This run uses the ASAP7 PDK with modified .lib files. The gates' delay, capacitance and power values were changed, so the results differ from those of the original ASAP7. The other PDK files (.lef, .gds, wire RC) are unchanged.

==> config.mk <==
export PLATFORM = asap7
export DESIGN_NAME = i2c_eeprom_responder
export DESIGN_NICKNAME = d
export VERILOG_FILES = /design/src/rtl/i2c_eeprom_responder_pkg.sv /design/src/rtl/i2c_line_sync.sv /design/src/rtl/i2c_eeprom_responder.sv
export SDC_FILE = /design/constraint.sdc
export NUM_CORES = 2
export LEC_CHECK = 0
export BUFFER_PORTS_ARGS = -buffer_cell BUFx2_ASAP7_75t_R
export CORE_MARGIN = 3
export CORE_UTILIZATION = 55
export CORNER = WC
export CTS_CLUSTER_SIZE = 20
export DETAILED_ROUTE_END_ITERATION = 7
export PLACE_DENSITY_LB_ADDON = 0.3
export SYNTH_ARGS = -nofsm -noshare
export SYNTH_HDL_FRONTEND = slang
export SYNTH_SLANG_ARGS = --single-unit
export WC_NLDM_LIB_FILES = /design/modified/asap7sc7p5t_AO_RVT_SS_nldm_211120.lib /design/modified/asap7sc7p5t_INVBUF_RVT_SS_nldm_220122.lib /design/modified/asap7sc7p5t_OA_RVT_SS_nldm_211120.lib /design/modified/asap7sc7p5t_SIMPLE_RVT_SS_nldm_211120.lib /design/modified/asap7sc7p5t_SEQ_RVT_SS_nldm_220123.lib
==> constraint.sdc <==
# times in ps, capacitances in fF
create_clock -name clk -period 1033 [get_ports clk]
set_clock_uncertainty 15 [all_clocks]
set_input_delay 206.6 -clock clk [delete_from_list [all_inputs] [get_ports clk]]
set_output_delay 206.6 -clock clk [all_outputs]
set_load 1 [all_outputs]
==> src/rtl/i2c_eeprom_responder_pkg.sv <==
// Shared definitions for the I2C EEPROM responder.
// Contents: the responder FSM state type, the ACK/NACK bit levels and a
// helper that advances the write pointer while keeping it inside a page.
package i2c_eeprom_responder_pkg;

    typedef enum logic [3:0] {
        ST_IDLE      = 4'd0,
        ST_DEV_ADDR  = 4'd1,
        ST_DEV_ACK   = 4'd2,
        ST_WORD_ADDR = 4'd3,
        ST_WORD_ACK  = 4'd4,
        ST_WR_DATA   = 4'd5,
        ST_WR_ACK    = 4'd6,
        ST_RD_DATA   = 4'd7,
        ST_RD_ACK    = 4'd8,
        ST_WAIT_STOP = 4'd9
    } state_t;

    localparam logic I2C_ACK  = 1'b0;
    localparam logic I2C_NACK = 1'b1;

    // The upper pointer bits select the page and are never touched.
    // Only the in-page bits (mask) count up and wrap.
    function automatic logic [7:0] page_inc(input logic [7:0] ptr, input logic [7:0] mask);
        return (ptr & ~mask) | ((ptr + 8'd1) & mask);
    endfunction

endpackage

==> src/rtl/i2c_line_sync.sv <==
// Input conditioning for the I2C responder.
// Purpose: synchronise the SCL/SDA pins into the clk domain and produce
// single-cycle event pulses.
// Ports:
//   clk, reset         system clock, async active-high reset
//   scl, sda           raw pin values
//   scl_rise/scl_fall  one-cycle pulses on synchronised SCL edges
//   start_det/stop_det one-cycle pulses on START (SDA fall, SCL high) and STOP (SDA rise, SCL high)
//   sda_bit            synchronised SDA, time-aligned with the pulses above
module i2c_line_sync #(
    parameter int unsigned SYNC_STAGES = 2
) (
    input  logic clk,
    input  logic reset,
    input  logic scl,
    input  logic sda,
    output logic scl_rise,
    output logic scl_fall,
    output logic start_det,
    output logic stop_det,
    output logic sda_bit
);

    logic [SYNC_STAGES-1:0] scl_sr;
    logic [SYNC_STAGES-1:0] sda_sr;
    logic scl_s;
    logic sda_s;
    logic scl_d;
    logic sda_d;

    assign scl_s = scl_sr[SYNC_STAGES-1];
    assign sda_s = sda_sr[SYNC_STAGES-1];

    // Reset to the idle bus level (both lines high) so releasing reset
    // never looks like a START or STOP.
    always_ff @(posedge clk or posedge reset) begin
        if (reset) begin
            scl_sr    <= '1;
            sda_sr    <= '1;
            scl_d     <= 1'b1;
            sda_d     <= 1'b1;
            scl_rise  <= 1'b0;
            scl_fall  <= 1'b0;
            start_det <= 1'b0;
            stop_det  <= 1'b0;
            sda_bit   <= 1'b1;
        end else begin
            scl_sr    <= (scl_sr << 1) | SYNC_STAGES'(scl);
            sda_sr    <= (sda_sr << 1) | SYNC_STAGES'(sda);
            scl_d     <= scl_s;
            sda_d     <= sda_s;
            scl_rise  <= scl_s & ~scl_d;
            scl_fall  <= ~scl_s & scl_d;
            // SCL must be high on both samples so an SDA change right at an
            // SCL edge is never mistaken for a bus condition.
            start_det <= scl_s & scl_d & sda_d & ~sda_s;
            stop_det  <= scl_s & scl_d & ~sda_d & sda_s;
            sda_bit   <= sda_s;
        end
    end

endmodule

==> src/rtl/i2c_eeprom_responder.sv <==
// I2C target emulating a 24xx-style 256-byte EEPROM.
// Purpose: answers page reads/writes from an I2C controller; memory can be
// preloaded from fabric while the bus is idle.
// Ports:
//   clk                 system clock (>= 20x SCL rate)
//   reset               async active-high reset (memory contents kept)
//   i_scl, i_sda        pin values
//   o_sda_t             1 = release SDA, 0 = pull SDA low (SCL never driven)
//   i_cfg_we/addr/data  fabric preload port, ignored while o_busy=1
//   o_busy              high from a matched address byte until STOP/abort
//   o_wr_done           one-cycle pulse at a STOP that ends a write of >= 1 byte
module i2c_eeprom_responder
    import i2c_eeprom_responder_pkg::*;
#(
    parameter logic [6:0]  DEV_ADDR    = 7'h50,
    parameter int unsigned PAGE_SIZE   = 8,
    parameter int unsigned SYNC_STAGES = 2
) (
    input  logic       clk,
    input  logic       reset,
    input  logic       i_scl,
    input  logic       i_sda,
    output logic       o_sda_t,
    input  logic       i_cfg_we,
    input  logic [7:0] i_cfg_addr,
    input  logic [7:0] i_cfg_data,
    output logic       o_busy,
    output logic       o_wr_done
);

    localparam logic [7:0] PAGE_MASK = 8'(PAGE_SIZE - 1);

    logic       scl_rise;
    logic       scl_fall;
    logic       start_det;
    logic       stop_det;
    logic       sda_bit;

    state_t     state;
    logic [2:0] bit_cnt;
    logic [7:0] shreg;
    logic [7:0] ptr;
    logic       rw_bit;
    logic       ack_on;
    logic       wrote;
    logic [7:0] byte_in;

    logic [7:0] mem [0:255];
    logic [7:0] rd_data;
    logic       i2c_we;
    logic       mem_we;
    logic [7:0] mem_addr;
    logic [7:0] mem_wdata;

    i2c_line_sync #(
        .SYNC_STAGES(SYNC_STAGES)
    ) u_line_sync (
        .clk       (clk),
        .reset     (reset),
        .scl       (i_scl),
        .sda       (i_sda),
        .scl_rise  (scl_rise),
        .scl_fall  (scl_fall),
        .start_det (start_det),
        .stop_det  (stop_det),
        .sda_bit   (sda_bit)
    );

    // Byte as it will look once the bit sampled on this SCL rise is shifted in.
    assign byte_in = {shreg[6:0], sda_bit};

    // Single write port: the I2C write happens at the ACK SCL rise and beats
    // a simultaneous preload; preload is only honoured while idle.
    always_comb begin
        i2c_we    = (state == ST_WR_ACK) && ack_on && scl_rise;
        mem_we    = i2c_we || (i_cfg_we && !o_busy);
        mem_addr  = i2c_we ? ptr   : i_cfg_addr;
        mem_wdata = i2c_we ? shreg : i_cfg_data;
    end

    // Memory has no reset. rd_data continuously follows mem[ptr] one clock
    // late, so a read byte is ready long before the FSM needs it.
    always_ff @(posedge clk) begin
        if (mem_we) begin
            mem[mem_addr] <= mem_wdata;
        end
        rd_data <= mem[ptr];
    end

    // Bus FSM. Bits are sampled on scl_rise; SDA is only changed on scl_fall.
    // Ack states use ack_on: first fall starts driving ACK, second fall ends it.
    always_ff @(posedge clk or posedge reset) begin
        if (reset) begin
            state     <= ST_IDLE;
            bit_cnt   <= 3'd0;
            shreg     <= 8'd0;
            ptr       <= 8'd0;
            rw_bit    <= 1'b0;
            ack_on    <= 1'b0;
            wrote     <= 1'b0;
            o_sda_t   <= 1'b1;
            o_busy    <= 1'b0;
            o_wr_done <= 1'b0;
        end else begin
            o_wr_done <= 1'b0;
            if (stop_det) begin
                state     <= ST_IDLE;
                o_sda_t   <= 1'b1;
                o_busy    <= 1'b0;
                ack_on    <= 1'b0;
                o_wr_done <= wrote;
                wrote     <= 1'b0;
            end else if (start_det) begin
                // Repeated START keeps ptr for current-address / random reads.
                state   <= ST_DEV_ADDR;
                bit_cnt <= 3'd0;
                o_sda_t <= 1'b1;
                ack_on  <= 1'b0;
                wrote   <= 1'b0;
            end else begin
                case (state)
                    ST_IDLE: begin
                    end

                    ST_DEV_ADDR: begin
                        if (scl_rise) begin
                            shreg   <= byte_in;
                            bit_cnt <= bit_cnt + 3'd1;
                            if (bit_cnt == 3'd7) begin
                                if (byte_in[7:1] == DEV_ADDR) begin
                                    state  <= ST_DEV_ACK;
                                    o_busy <= 1'b1;
                                    rw_bit <= byte_in[0];
                                end else begin
                                    state  <= ST_IDLE;
                                    o_busy <= 1'b0;
                                end
                            end
                        end
                    end

                    ST_DEV_ACK: begin
                        if (scl_fall) begin
                            if (!ack_on) begin
                                o_sda_t <= I2C_ACK;
                                ack_on  <= 1'b1;
                            end else begin
                                ack_on  <= 1'b0;
                                bit_cnt <= 3'd0;
                                if (rw_bit) begin
                                    state   <= ST_RD_DATA;
                                    o_sda_t <= shreg[7];
                                    shreg   <= {shreg[6:0], 1'b0};
                                end else begin
                                    state   <= ST_WORD_ADDR;
                                    o_sda_t <= 1'b1;
                                end
                            end
                        end else if (scl_rise && ack_on && rw_bit) begin
                            // Preload the first read byte during the ACK clock.
                            shreg <= rd_data;
                        end
                    end

                    ST_WORD_ADDR: begin
                        if (scl_rise) begin
                            shreg   <= byte_in;
                            bit_cnt <= bit_cnt + 3'd1;
                            if (bit_cnt == 3'd7) begin
                                ptr   <= byte_in;
                                state <= ST_WORD_ACK;
                            end
                        end
                    end

                    ST_WORD_ACK, ST_WR_ACK: begin
                        if (scl_fall) begin
                            if (!ack_on) begin
                                o_sda_t <= I2C_ACK;
                                ack_on  <= 1'b1;
                            end else begin
                                ack_on  <= 1'b0;
                                bit_cnt <= 3'd0;
                                o_sda_t <= 1'b1;
                                state   <= ST_WR_DATA;
                            end
                        end else if (scl_rise && ack_on && (state == ST_WR_ACK)) begin
                            ptr   <= page_inc(ptr, PAGE_MASK);
                            wrote <= 1'b1;
                        end
                    end

                    ST_WR_DATA: begin
                        if (scl_rise) begin
                            shreg   <= byte_in;
                            bit_cnt <= bit_cnt + 3'd1;
                            if (bit_cnt == 3'd7) begin
                                state <= ST_WR_ACK;
                            end
                        end
                    end

                    ST_RD_DATA: begin
                        if (scl_fall) begin
                            o_sda_t <= shreg[7];
                            shreg   <= {shreg[6:0], 1'b0};
                        end else if (scl_rise) begin
                            bit_cnt <= bit_cnt + 3'd1;
                            if (bit_cnt == 3'd7) begin
                                state <= ST_RD_ACK;
                                ptr   <= ptr + 8'd1;
                            end
                        end
                    end

                    ST_RD_ACK: begin
                        if (scl_fall) begin
                            o_sda_t <= 1'b1;
                        end else if (scl_rise) begin
                            if (sda_bit == I2C_NACK) begin
                                state <= ST_WAIT_STOP;
                            end else begin
                                shreg   <= rd_data;
                                bit_cnt <= 3'd0;
                                state   <= ST_RD_DATA;
                            end
                        end
                    end

                    ST_WAIT_STOP: begin
                    end

                    default: begin
                        state <= ST_IDLE;
                    end
                endcase
            end
        end
    end

endmodule

==> asap7_excerpts/config.mk <==
# Some lines of asap7/config.mk
# A value set with ?= is a default, which the design's own settings replace.
export DONT_USE_CELLS          = *x1p*_ASAP7* *xp*_ASAP7*
export DONT_USE_CELLS          += SDF* ICG*
export IO_PLACER_H             ?= M4
export IO_PLACER_V             ?= M5
export MIN_ROUTING_LAYER       ?= M2
export MIN_CLK_ROUTING_LAYER   ?= M4
export MAX_ROUTING_LAYER       ?= M7
==> asap7_excerpts/tech.lef <==
# Some lines of asap7/lef/asap7_tech_1x_201209.lef
LAYER M1
  TYPE ROUTING ;
  DIRECTION VERTICAL ;
  PITCH 0.036 ;
  WIDTH 0.018 ;
END M1
LAYER M2
  TYPE ROUTING ;
  DIRECTION HORIZONTAL ;
  WIDTH 0.018 ;
  PITCH 0.045 0.036 ;
END M2
LAYER M3
  TYPE ROUTING ;
  DIRECTION VERTICAL ;
  PITCH 0.036 ;
  WIDTH 0.018 ;
END M3
LAYER M4
  TYPE ROUTING ;
  DIRECTION HORIZONTAL ;
  PITCH 0.048 ;
  WIDTH 0.024 ;
END M4
LAYER M5
  TYPE ROUTING ;
  DIRECTION VERTICAL ;
  PITCH 0.048 ;
  WIDTH 0.024 ;
END M5
LAYER M6
  TYPE ROUTING ;
  DIRECTION HORIZONTAL ;
  PITCH 0.064 ;
  WIDTH 0.032 ;
END M6
LAYER M7
  TYPE ROUTING ;
  DIRECTION VERTICAL ;
  PITCH 0.064 ;
  WIDTH 0.032 ;
  TYPE ROUTING ;
  DIRECTION VERTICAL ;
END M7
# Some lines of asap7/lef/asap7sc7p5t_28_R_1x_220121a.lef
SITE asap7sc7p5t
  CLASS CORE ;
  SIZE 0.054 BY 0.270 ;
END asap7sc7p5t
==> asap7_excerpts/setRC.tcl <==
# Some lines of asap7/setRC.tcl
# Resistance in kohm and capacitance in fF, per um of wire. Final timing uses extracted values instead.
set_layer_rc -layer M2 -resistance 4.62311E-02 -capacitance 1.84542E-01
set_layer_rc -layer M3 -resistance 3.63251E-02 -capacitance 1.53955E-01
set_layer_rc -layer M4 -resistance 2.03083E-02 -capacitance 1.89434E-01
set_layer_rc -layer M5 -resistance 1.93005E-02 -capacitance 1.71593E-01
set_layer_rc -layer M6 -resistance 1.18619E-02 -capacitance 1.76146E-01
set_layer_rc -layer M7 -resistance 1.25311E-02 -capacitance 1.47030E-01
set_wire_rc -signal -resistance 3.23151E-02 -capacitance 1.73323E-01
set_wire_rc -clock -resistance 5.13971E-02 -capacitance 1.44549E-01
==> asap7_excerpts/modified/cells.lib <==
/* Modified .lib (not the original ASAP7 values) */
/* Excerpt of the modified library that the flow read. Cells: for some kinds of gate, the type with
   the most total area after synthesis. It also covers part of the worst setup path after layout.
   Some of that path's arcs have their delay table, with only the index points near the path's slews
   and loads. Of an arc's conditions, only those that set its delay on the path are kept. Further
   tables are examples, with their first few index points only. Units and nominal conditions, the
   same in each file, are given once. Everything else is left out. */
/* /design/modified/asap7sc7p5t_AO_RVT_SS_nldm_211120.lib (modified) */
library (asap7sc7p5t_AO_RVT_SS_nldm_211120) {
  delay_model : table_lookup;
  capacitive_load_unit (1,ff);
  leakage_power_unit : "1pW";
  time_unit : "1ps";
  voltage_unit : "1V";
  input_threshold_pct_fall : 50;
  input_threshold_pct_rise : 50;
  nom_voltage : 0.63;
  output_threshold_pct_fall : 50;
  output_threshold_pct_rise : 50;
  slew_lower_threshold_pct_fall : 10;
  slew_lower_threshold_pct_rise : 10;
  slew_upper_threshold_pct_fall : 90;
  slew_upper_threshold_pct_rise : 90;
  lu_table_template (delay_template_7x7_x1) {
    variable_1 : input_net_transition;
    variable_2 : total_output_net_capacitance;
  }
  cell (AO21x1_ASAP7_75t_R) {
    area : 0.08748;
    leakage_power () {
      value : 3925.1;
    }
    pin (Y) {
      direction : output;
      function : "(A1 * A2) + (B)";
    }
    pin (A1) {
      direction : input;
      capacitance : 0.540231;
    }
    pin (A2) {
      direction : input;
      capacitance : 0.554665;
    }
    pin (B) {
      direction : input;
      capacitance : 0.555598;
    }
  }
  cell (AO32x1_ASAP7_75t_R) {
    area : 0.11664;
    pin (Y) {
      direction : output;
      function : "(A1 * A2 * A3) + (B1 * B2)";
      timing () {
        related_pin : "B1";
        timing_sense : positive_unate;
        timing_type : combinational;
        when : "(A1 * A2 * !A3 * B2)";
        cell_fall (delay_template_7x7_x1) {
          index_1 ("10, 20");
          index_2 ("1.44, 2.88");
          values ( \
            "28.3384, 33.377", \
            "29.8956, 34.9423" \
          );
        }
      }
    }
    pin (A1) {
      direction : input;
      capacitance : 0.490327;
    }
    pin (A2) {
      direction : input;
      capacitance : 0.401997;
    }
    pin (A3) {
      direction : input;
      capacitance : 0.452712;
    }
    pin (B1) {
      direction : input;
      capacitance : 0.436162;
    }
    pin (B2) {
      direction : input;
      capacitance : 0.391749;
    }
  }
}
/* /design/modified/asap7sc7p5t_INVBUF_RVT_SS_nldm_220122.lib (modified) */
library (asap7sc7p5t_INVBUF_RVT_SS_nldm_211120) {
  lu_table_template (delay_template_7x7_x1) {
    variable_1 : input_net_transition;
    variable_2 : total_output_net_capacitance;
  }
  cell (BUFx2_ASAP7_75t_R) {
    area : 0.0729;
    leakage_power () {
      value : 2527.11;
    }
    pin (Y) {
      direction : output;
      function : "A";
    }
    pin (A) {
      direction : input;
      capacitance : 0.39507;
    }
  }
  cell (BUFx6f_ASAP7_75t_R) {
    area : 0.1458;
    pin (Y) {
      direction : output;
      function : "A";
      timing () {
        related_pin : "A";
        timing_sense : positive_unate;
        timing_type : combinational;
        cell_fall (delay_template_7x7_x1) {
          index_1 ("20, 40");
          index_2 ("46.08, 92.16, 184.32");
          values ( \
            "49.4922, 77.3182, 132.767", \
            "54.5493, 82.2695, 137.733" \
          );
        }
      }
    }
    pin (A) {
      direction : input;
      capacitance : 0.873007;
    }
  }
  cell (INVx1_ASAP7_75t_R) {
    area : 0.04374;
    leakage_power () {
      value : 1527.46;
    }
    pin (Y) {
      direction : output;
      function : "!A";
      timing () {
        related_pin : "A";
        timing_sense : negative_unate;
        timing_type : combinational;
        cell_rise (delay_template_7x7_x1) {
          index_1 ("5, 10");
          index_2 ("0.72, 1.44");
          values ( \
            "6.85586, 10.0901", \
            "8.0768, 11.3333" \
          );
        }
      }
    }
    pin (A) {
      direction : input;
      capacitance : 0.474588;
    }
  }
}
/* /design/modified/asap7sc7p5t_OA_RVT_SS_nldm_211120.lib (modified) */
library (asap7sc7p5t_OA_RVT_SS_nldm_211120) {
  lu_table_template (delay_template_7x7_x1) {
    variable_1 : input_net_transition;
    variable_2 : total_output_net_capacitance;
  }
  power_lut_template (power_template_7x7_x1) {
    variable_1 : input_transition_time;
    variable_2 : total_output_net_capacitance;
  }
  cell (OA211x2_ASAP7_75t_R) {
    area : 0.11664;
    pin (Y) {
      direction : output;
      function : "(A1 * B * C) + (A2 * B * C)";
      timing () {
        related_pin : "C";
        timing_sense : positive_unate;
        timing_type : combinational;
        when : "(A1 * A2 * B)";
        cell_fall (delay_template_7x7_x1) {
          index_1 ("5, 10, 20, 40");
          index_2 ("1.44, 2.88, 5.76");
          values ( \
            "56.9668, 63.4707, 73.6249", \
            "58.5959, 65.066, 75.2154", \
            "62.0635, 68.5443, 78.6438", \
            "69.709, 76.1535, 86.2996" \
          );
        }
      }
    }
    pin (A1) {
      direction : input;
      capacitance : 0.321288;
    }
    pin (A2) {
      direction : input;
      capacitance : 0.341796;
    }
    pin (B) {
      direction : input;
      capacitance : 0.259109;
    }
    pin (C) {
      direction : input;
      capacitance : 0.266361;
    }
  }
  cell (OA21x2_ASAP7_75t_R) {
    area : 0.10206;
    leakage_power () {
      value : 3818.39;
    }
    pin (Y) {
      direction : output;
      function : "(A1 * B) + (A2 * B)";
      internal_power () {
        related_pin : "B";
        when : "(!A1 * A2)";
        rise_power (power_template_7x7_x1) {
          index_1 ("5, 10");
          index_2 ("1.44, 2.88");
          values ( \
            "0.108747, 0.113524", \
            "0.107225, 0.111834" \
          );
        }
      }
    }
    pin (A1) {
      direction : input;
      capacitance : 0.364234;
    }
    pin (A2) {
      direction : input;
      capacitance : 0.385476;
    }
    pin (B) {
      direction : input;
      capacitance : 0.377442;
    }
  }
}
/* /design/modified/asap7sc7p5t_SIMPLE_RVT_SS_nldm_211120.lib (modified) */
library (asap7sc7p5t_SIMPLE_RVT_SS_nldm_211120) {
  lu_table_template (delay_template_7x7_x1) {
    variable_1 : input_net_transition;
    variable_2 : total_output_net_capacitance;
  }
  power_lut_template (power_template_7x7_x1) {
    variable_1 : input_transition_time;
    variable_2 : total_output_net_capacitance;
  }
  cell (AND2x2_ASAP7_75t_R) {
    area : 0.08748;
    leakage_power () {
      value : 6143.01;
    }
    pin (Y) {
      direction : output;
      function : "(A * B)";
      timing () {
        related_pin : "A";
        timing_sense : positive_unate;
        timing_type : combinational;
        cell_rise (delay_template_7x7_x1) {
          index_1 ("5, 10");
          index_2 ("1.44, 2.88, 5.76");
          values ( \
            "18.4155, 22.1081, 28.6117", \
            "19.3435, 23.0342, 29.5424" \
          );
        }
      }
    }
    pin (A) {
      direction : input;
      capacitance : 0.357997;
    }
    pin (B) {
      direction : input;
      capacitance : 0.39231;
    }
  }
  cell (NAND2x1_ASAP7_75t_R) {
    area : 0.08748;
    leakage_power () {
      value : 2213.18;
    }
    pin (Y) {
      direction : output;
      function : "(!A) + (!B)";
      timing () {
        related_pin : "A";
        timing_sense : negative_unate;
        timing_type : combinational;
        cell_rise (delay_template_7x7_x1) {
          index_1 ("5, 10, 20");
          index_2 ("0.72, 1.44");
          values ( \
            "13.5866, 17.8947", \
            "15.079, 19.4241", \
            "18.29, 22.6087" \
          );
        }
      }
      internal_power () {
        related_pin : "B";
        rise_power (power_template_7x7_x1) {
          index_1 ("5, 10");
          index_2 ("0.72, 1.44");
          values ( \
            "0.103739, 0.106984", \
            "0.0994783, 0.103541" \
          );
        }
      }
    }
    pin (A) {
      direction : input;
      capacitance : 0.758417;
    }
    pin (B) {
      direction : input;
      capacitance : 0.758044;
    }
  }
  cell (NOR2x1_ASAP7_75t_R) {
    area : 0.08748;
    leakage_power () {
      value : 2745.64;
    }
    pin (Y) {
      direction : output;
      function : "(!A * !B)";
      timing () {
        related_pin : "A";
        timing_sense : negative_unate;
        timing_type : combinational;
        cell_fall (delay_template_7x7_x1) {
          index_1 ("160, 320");
          index_2 ("1.44, 2.88");
          values ( \
            "35.6457, 45.2219", \
            "49.9753, 62.9905" \
          );
        }
      }
    }
    pin (A) {
      direction : input;
      capacitance : 0.742762;
    }
    pin (B) {
      direction : input;
      capacitance : 0.754967;
    }
  }
  cell (OR2x2_ASAP7_75t_R) {
    area : 0.08748;
    leakage_power () {
      value : 2381.07;
    }
    pin (Y) {
      direction : output;
      function : "(A) + (B)";
    }
    pin (A) {
      direction : input;
      capacitance : 0.496686;
    }
    pin (B) {
      direction : input;
      capacitance : 0.511162;
    }
  }
  cell (OR3x1_ASAP7_75t_R) {
    area : 0.08748;
    pin (Y) {
      direction : output;
      function : "(A) + (B) + (C)";
      timing () {
        related_pin : "C";
        timing_sense : positive_unate;
        timing_type : combinational;
        cell_fall (delay_template_7x7_x1) {
          index_1 ("20, 40");
          index_2 ("0.72, 1.44, 2.88");
          values ( \
            "31.94, 35.7495, 41.979", \
            "34.4734, 38.2784, 44.4867" \
          );
        }
      }
    }
    pin (A) {
      direction : input;
      capacitance : 0.576638;
    }
    pin (B) {
      direction : input;
      capacitance : 0.536448;
    }
    pin (C) {
      direction : input;
      capacitance : 0.536995;
    }
  }
  cell (TIEHIx1_ASAP7_75t_R) {
    area : 0.04374;
    leakage_power () {
      value : 2.67459;
    }
    pin (H) {
      direction : output;
      function : "1";
    }
  }
  cell (XNOR2x2_ASAP7_75t_R) {
    area : 0.16038;
    leakage_power () {
      value : 5871.13;
    }
    pin (Y) {
      direction : output;
      function : "(A * B) + (!A * !B)";
      timing () {
        related_pin : "A";
        timing_sense : positive_unate;
        timing_type : combinational;
        when : "B";
        cell_rise (delay_template_7x7_x1) {
          index_1 ("5, 10, 20");
          index_2 ("1.44, 2.88");
          values ( \
            "20.6246, 24.4308", \
            "21.4805, 25.2881", \
            "23.1675, 26.9681" \
          );
        }
      }
    }
    pin (A) {
      direction : input;
      capacitance : 0.811972;
    }
    pin (B) {
      direction : input;
      capacitance : 0.772912;
    }
  }
}
/* /design/modified/asap7sc7p5t_SEQ_RVT_SS_nldm_220123.lib (modified) */
library (asap7sc7p5t_SEQ_RVT_SS_nldm_220123) {
  lu_table_template (delay_template_7x7) {
    variable_1 : input_net_transition;
    variable_2 : total_output_net_capacitance;
  }
  power_lut_template (passive_power_template_7x1) {
    variable_1 : input_transition_time;
  }
  cell (DFFASRHQNx1_ASAP7_75t_R) {
    area : 0.37908;
    pin (QN) {
      direction : output;
      function : "IQN";
      timing () {
        related_pin : "CLK";
        timing_sense : non_unate;
        timing_type : rising_edge;
        cell_rise (delay_template_7x7) {
          index_1 ("10, 20");
          index_2 ("5.76, 11.52");
          values ( \
            "110.284, 145.588", \
            "113.676, 148.977" \
          );
        }
      }
    }
    pin (CLK) {
      direction : input;
      capacitance : 0.447001;
    }
    pin (D) {
      direction : input;
      capacitance : 0.543645;
    }
    pin (RESETN) {
      direction : input;
      capacitance : 0.725146;
    }
    pin (SETN) {
      direction : input;
      capacitance : 1.0572;
    }
    ff (IQN,IQNN) {
      clear : "!SETN";
      clocked_on : "CLK";
      next_state : "!D";
      preset : "!RESETN";
    }
  }
  cell (DFFHQNx1_ASAP7_75t_R) {
    area : 0.2916;
    leakage_power () {
      value : 8783.59;
    }
    pin (QN) {
      direction : output;
      function : "IQN";
    }
    pin (CLK) {
      direction : input;
      capacitance : 0.460037;
      internal_power () {
        when : "(!D * !QN)";
        fall_power (passive_power_template_7x1) {
          index_1 ("5, 10, 20");
          values ( \
            "0.266268, 0.265027, 0.26261" \
          );
        }
      }
    }
    pin (D) {
      direction : input;
      capacitance : 0.540468;
    }
    ff (IQN,IQNN) {
      clocked_on : "CLK";
      next_state : "!D";
    }
  }
}
(results with the modified .lib)
# ---- Cells and area after synthesis, for the excerpt's cell types
# lib_cell count area_um2
set synth_cells_by_type {}
lappend synth_cells_by_type {DFFHQNx1 2056 599.530}
lappend synth_cells_by_type {NAND2x1 2630 230.072}
lappend synth_cells_by_type {OA21x2 2084 212.693}
lappend synth_cells_by_type {BUFx2 2686 195.809}
lappend synth_cells_by_type {OA211x2 691 80.598}
lappend synth_cells_by_type {AO21x1 480 41.990}
lappend synth_cells_by_type {OR2x2 438 38.316}
lappend synth_cells_by_type {AND2x2 304 26.594}
lappend synth_cells_by_type {INVx1 542 23.707}
lappend synth_cells_by_type {DFFASRHQNx1 39 14.784}
lappend synth_cells_by_type {BUFx6f 45 6.561}
lappend synth_cells_by_type {OR3x1 72 6.299}
lappend synth_cells_by_type {NOR2x1 67 5.861}
lappend synth_cells_by_type {AO32x1 45 5.249}
lappend synth_cells_by_type {XNOR2x2 2 0.321}
lappend synth_cells_by_type {TIEHIx1 1 0.044}
lappend synth_cells_by_type {{other types (25)} 1098 126.977}
lappend synth_cells_by_type {{all cells} 13280 1615.406}

# ---- Cell delays on the worst setup path of the routed design
# Extracted parasitics: loads include the wires, and delays are computed at the effective capacitance, not at the whole load.
dict set report layout_launch {
  path_kind {reg2reg}
  launch_clock_arrival_ps 114.4
}
# lib_cell arc edge_in_out input_wire_delay_ps in_slew_ps load_cap_fF arc_delay_ps out_arrival_ps
set layout_path_arcs {}
lappend layout_path_arcs {DFFASRHQNx1 CLK->QN rise->rise 0.0 15.6 6.85 118.1 232.6}
lappend layout_path_arcs {BUFx3 A->Y rise->rise 1.9 108.6 44.49 90.5 324.9}
lappend layout_path_arcs {NOR2x1 A->Y rise->fall 22.2 189.2 1.52 38.8 386.0}
lappend layout_path_arcs {BUFx6f A->Y fall->fall 0.1 39.0 66.61 37.9 423.9}
lappend layout_path_arcs {OA211x2 B->Y fall->fall 68.0 221.1 0.86 119.9 611.8}
lappend layout_path_arcs {OR4x1 C->Y fall->fall 0.1 29.3 0.97 43.1 655.0}
lappend layout_path_arcs {OA211x2 C->Y fall->fall 0.1 19.0 0.89 59.3 714.4}
lappend layout_path_arcs {OR3x1 C->Y fall->fall 0.1 22.0 1.40 35.7 750.2}
lappend layout_path_arcs {AO32x1 B1->Y fall->fall 0.3 19.5 2.77 34.2 784.7}
lappend layout_path_arcs {OA211x2 C->Y fall->fall 0.7 23.8 0.78 60.5 845.9}
dict set report layout_path_end {
  arrival_time_ps 845.9
  required_time_ps 1122.8
  path_slack_ps 276.9
}

(results with the modified .lib)
==> impl_metrics.json <==
{
  "status": "finished, violations left",
  "failed_checks": "max-slew violations",
  "finalWirelength_um": 36700,
  "cts_tree": "built",
  "crit_buf_inv": 2,
  "synthCells": 13300,
  "crit_fanout": 78,
  "grt_pass1_wl_um": 52700,
  "synthArstFlopShare_pct": 1.86,
  "grt.total_usage_pct": 11.6,
  "core-area_um2": 2910,
  "cts_sinks": 2095,
  "r2r-end": "rd_data[7]",
  "cap_violations": 0,
  "die_x_um": 60.2,
  "drc": 0,
  "cts_resized": 0,
  "finalCriticalPeriod_ps": 756,
  "slowest_stage": "OA211x2",
  "layout.nets": 10400,
  "grt_max_degree": 115,
  "initialDrtViolationCount": 2357,
  "holdCritStartpoint": "u_line_sync.scl_sr[0]",
  "clk_latency_ps": 117,
  "clockPowerShare_pct": 32.8,
  "avgSynthCellArea_um2": 0.122,
  "postCtsSetupRepairBufs": 0,
  "num_vias": 98800,
  "hpwl_um": 22000,
  "fin_tns_setup_ps": 0,
  "synth_comb_area_leader": "compound AO/OA/AOI/OAI gates",
  "cts_buffers": 153,
  "worstPathCellList": "BUFx3 > NOR2x1 > BUFx6f > OA211x2 > OR4x1 > OA211x2 > OR3x1 > AO32x1 > OA211x2",
  "syn_area_um2": 1620,
  "p_comb_share_pct": 39.7,
  "pin_count": 24,
  "ant_nets": 0,
  "fin_crit_sh_pct": 73.2,
  "slew_violations": 25,
  "switching_share_pct": 40.3,
  "synth_warnings": 1,
  "start_kind": "flop",
  "synth_xor_area_share_pct": 0.0298,
  "hold_viol": 0,
  "power_mw": 4.80,
  "clkTransAtPathRegs_ps": 16,
  "worstPathArrival_ps": 846,
  "start_util_pct": 55.5,
  "first_pass_iters": 6,
  "cpMostUsedCell": "OA211x2",
  "synth-main-ff-cell": "DFFHQNx1",
  "fillers": 13800,
  "yosys.area_share.adder_pct": 0,
  "rsz0062_at_grt": "no",
  "portBuffers": 23,
  "cp.required_ps": 1123,
  "syn_to_final_growth_pct": -8.22,
  "grt_pass1_vias": 84500,
  "gr-total-overflow": 0,
  "drive_above_1_share_pct": 38.3,
  "p_leak_nw": 41500,
  "wl_per_cell_um": 3.30,
  "clock.fmax_mhz": 1320,
  "p_sw_mw": 1.93,
  "gp_congestion": 0.599,
  "synthSimpleGateAreaFrac_pct": 20.4,
  "cp_top_family": "compound AO/OA/AOI/OAI gates",
  "end_kind": "flop",
  "fp-row-count": 199,
  "r2r_setup_slack_ps": 277,
  "setup_viol": 0,
  "seq_power_share_pct": 27.5,
  "num_antenna_cells": 0,
  "drt-vias-per-instance": 8.88,
  "cts_hold_buf": 0,
  "ys_ff_latch": 2095,
  "hold_class": "reg2reg",
  "die_h_um": 60.2,
  "cts-root-buf": "BUFx16f",
  "synth_seq_area_share_pct": 38.0,
  "max-vdd-ir-drop_v": 0.00275,
  "rr_startpoint": "ptr[1]",
  "whs_endpoint": "u_line_sync.scl_sr[1]",
  "powerDensity_nw_per_um2": 3230,
  "crit_type": "reg2reg",
  "synth_compound_area_share_pct": 25.0,
  "die-area_um2": 3620,
  "clockBufferDepth": 4,
  "cpPeakStageDelay_ps": 120,
  "min_path_cells": 1,
  "internal_power_mw": 2.82,
  "synth_cell_type_count": 41,
  "rr_worst_depth": 9,
  "relSlewSlack_pct": -4.64,
  "cts-htree-levels": 4,
  "worst_slew_pin_slew_ps": 335
}
cells by family (layout without fill, tap and decap cells):
group,after synthesis,after routing
AO/OA/AOI/OAI,3714,3714
XOR/XNOR,3,3
buffers and inverters,3739,955
flip-flops,2095,2095
other,1,39
AND/OR/NAND/NOR,3728,3728
per-stage QoR:
| step | hold WS, ps | cell area (um^2) | utilization (%) | worst slack (ps) | instances |
|---|---|---|---|---|---|
| after floorplan | 41.2 | 1620 | - | 483 | 13300 |
| after global placement | 44.2 | 1410 | 48.3 | 307 | 10900 |
| after detailed placement | 44.1 | 1410 | 48.3 | 310 | 10900 |
| after CTS | 44.5 | 1480 | 50.9 | 304 | 11100 |
| after global routing | 44.1 | 1480 | 50.9 | 261 | 11100 |
| final | 42.9 | 1480 | 50.9 | 277 | 11100 |
synthesized netlist by cell type (3+ instances only):
library cell	instances	area, um^2
NAND2x1	2630	230
OAI22x1	7	1.02
AO21x1	480	42.0
DFFHQNx1	2056	600
AO221x1	25	3.65
OA33x2	47	6.85
OR5x1	4	0.467
INVx1	542	23.7
BUFx2	2686	196
AND3x1	50	4.37
OA21x2	2084	213
OR4x1	140	14.3
BUFx6f	45	6.56
OA222x2	3	0.525
NOR2x1	67	5.86
NAND2x2	8	1.17
OAI21x1	85	9.91
OA211x2	691	80.6
AOI211x1	195	34.1
AND2x2	304	26.6
BUFx3	441	38.6
OR2x2	438	38.3
DFFASRHQNx1	39	14.8
AOI21x1	14	1.63
OA22x2	6	0.875
AO32x1	45	5.25
AO22x1	5	0.656
AO33x2	24	3.50
BUFx4f	24	2.80
OR3x1	72	6.30
AND4x1	10	1.02
flip-flops by register name (all words and copies together), names as in the netlist, 2 cells and up:
| register | flops |
|---|---|
| shreg | 8 |
| u_line_sync.scl_sr | 2 |
| u_line_sync.sda_sr | 2 |
| ptr | 8 |
| state | 4 |
| rd_data | 8 |
| bit_cnt | 3 |
| mem | 2048 |
power by group through the flow:
stage               Sequential, mW  Clock (mW)  Combinational (mW)
floorplan                     1.33           0                1.53
global placement              1.34           0                1.86
detailed placement            1.34           0                1.87
CTS                           1.32        1.57                1.87
global route                  1.32        1.63                1.97
finish                        1.32        1.57                1.91
area by class of cell:
| cell class | count | area, um^2 | area share, % |
|---|---|---|---|
| sequential | 2095 | 614 | 41.4 |
| inverter | 543 | 24.0 | 1.62 |
| timing repair buffer | 149 | 15.8 | 1.07 |
| tie | 39 | 1.71 | 0.115 |
| multi-input combinational | 7445 | 734 | 49.5 |
| clock inverter | 77 | 7.07 | 0.477 |
| tap | 599 | 17.5 | 1.18 |
| clock buffer | 186 | 68.6 | 4.63 |
how the worst max path moves through the flow:
stage | start | to | slack (ps) | cells after the start
CTS | ptr[1] | rd_data[7] | 304 | 9
floorplan | i_cfg_we | mem[200][7] | 483 | 10
detailed placement | i_cfg_addr[0] | mem[60][7] | 310 | 9
global route | ptr[1] | rd_data[7] | 261 | 9
finish | ptr[1] | rd_data[7] | 277 | 9
global placement | i_cfg_addr[0] | mem[60][7] | 307 | 9
per-layer routing:
layer | vias up | GRT usage [%] | wire length, um | share of wire [%]
M1 | 35900 | - | - | -
M2 | 55800 | 28.3 | 14000 | 38
M3 | 6672 | 22.7 | 17100 | 47
M4 | 470 | 3.58 | 4800 | 13
M5 | 10 | 1.78 | 813 | 2.2
M6 | 0 | 0 | 21 | 0.057
M7 | - | 0 | 0 | 0
cell usage in the layout, fill, tap and decap left out, types with 45 or more instances in the layout:
cell type | netlist | final
NAND2x1 | 2630 | 2630
OA21x2 | 2084 | 2084
DFFHQNx1 | 2056 | 2056
OA211x2 | 691 | 691
INVx1 | 542 | 538
AO21x1 | 480 | 473
OR2x2 | 438 | 438
AND2x2 | 304 | 304
AOI211x1 | 195 | 195
OR4x1 | 140 | 140
BUFx24 | 0 | 138
BUFx3 | 441 | 101
OAI21x1 | 85 | 85
OR3x1 | 72 | 72
NOR2x1 | 67 | 67
BUFx6f | 45 | 54
AND3x1 | 50 | 50
OA33x2 | 47 | 47
AO32x1 | 45 | 45
No activity file was read; power rests on OpenSTA's default activity.
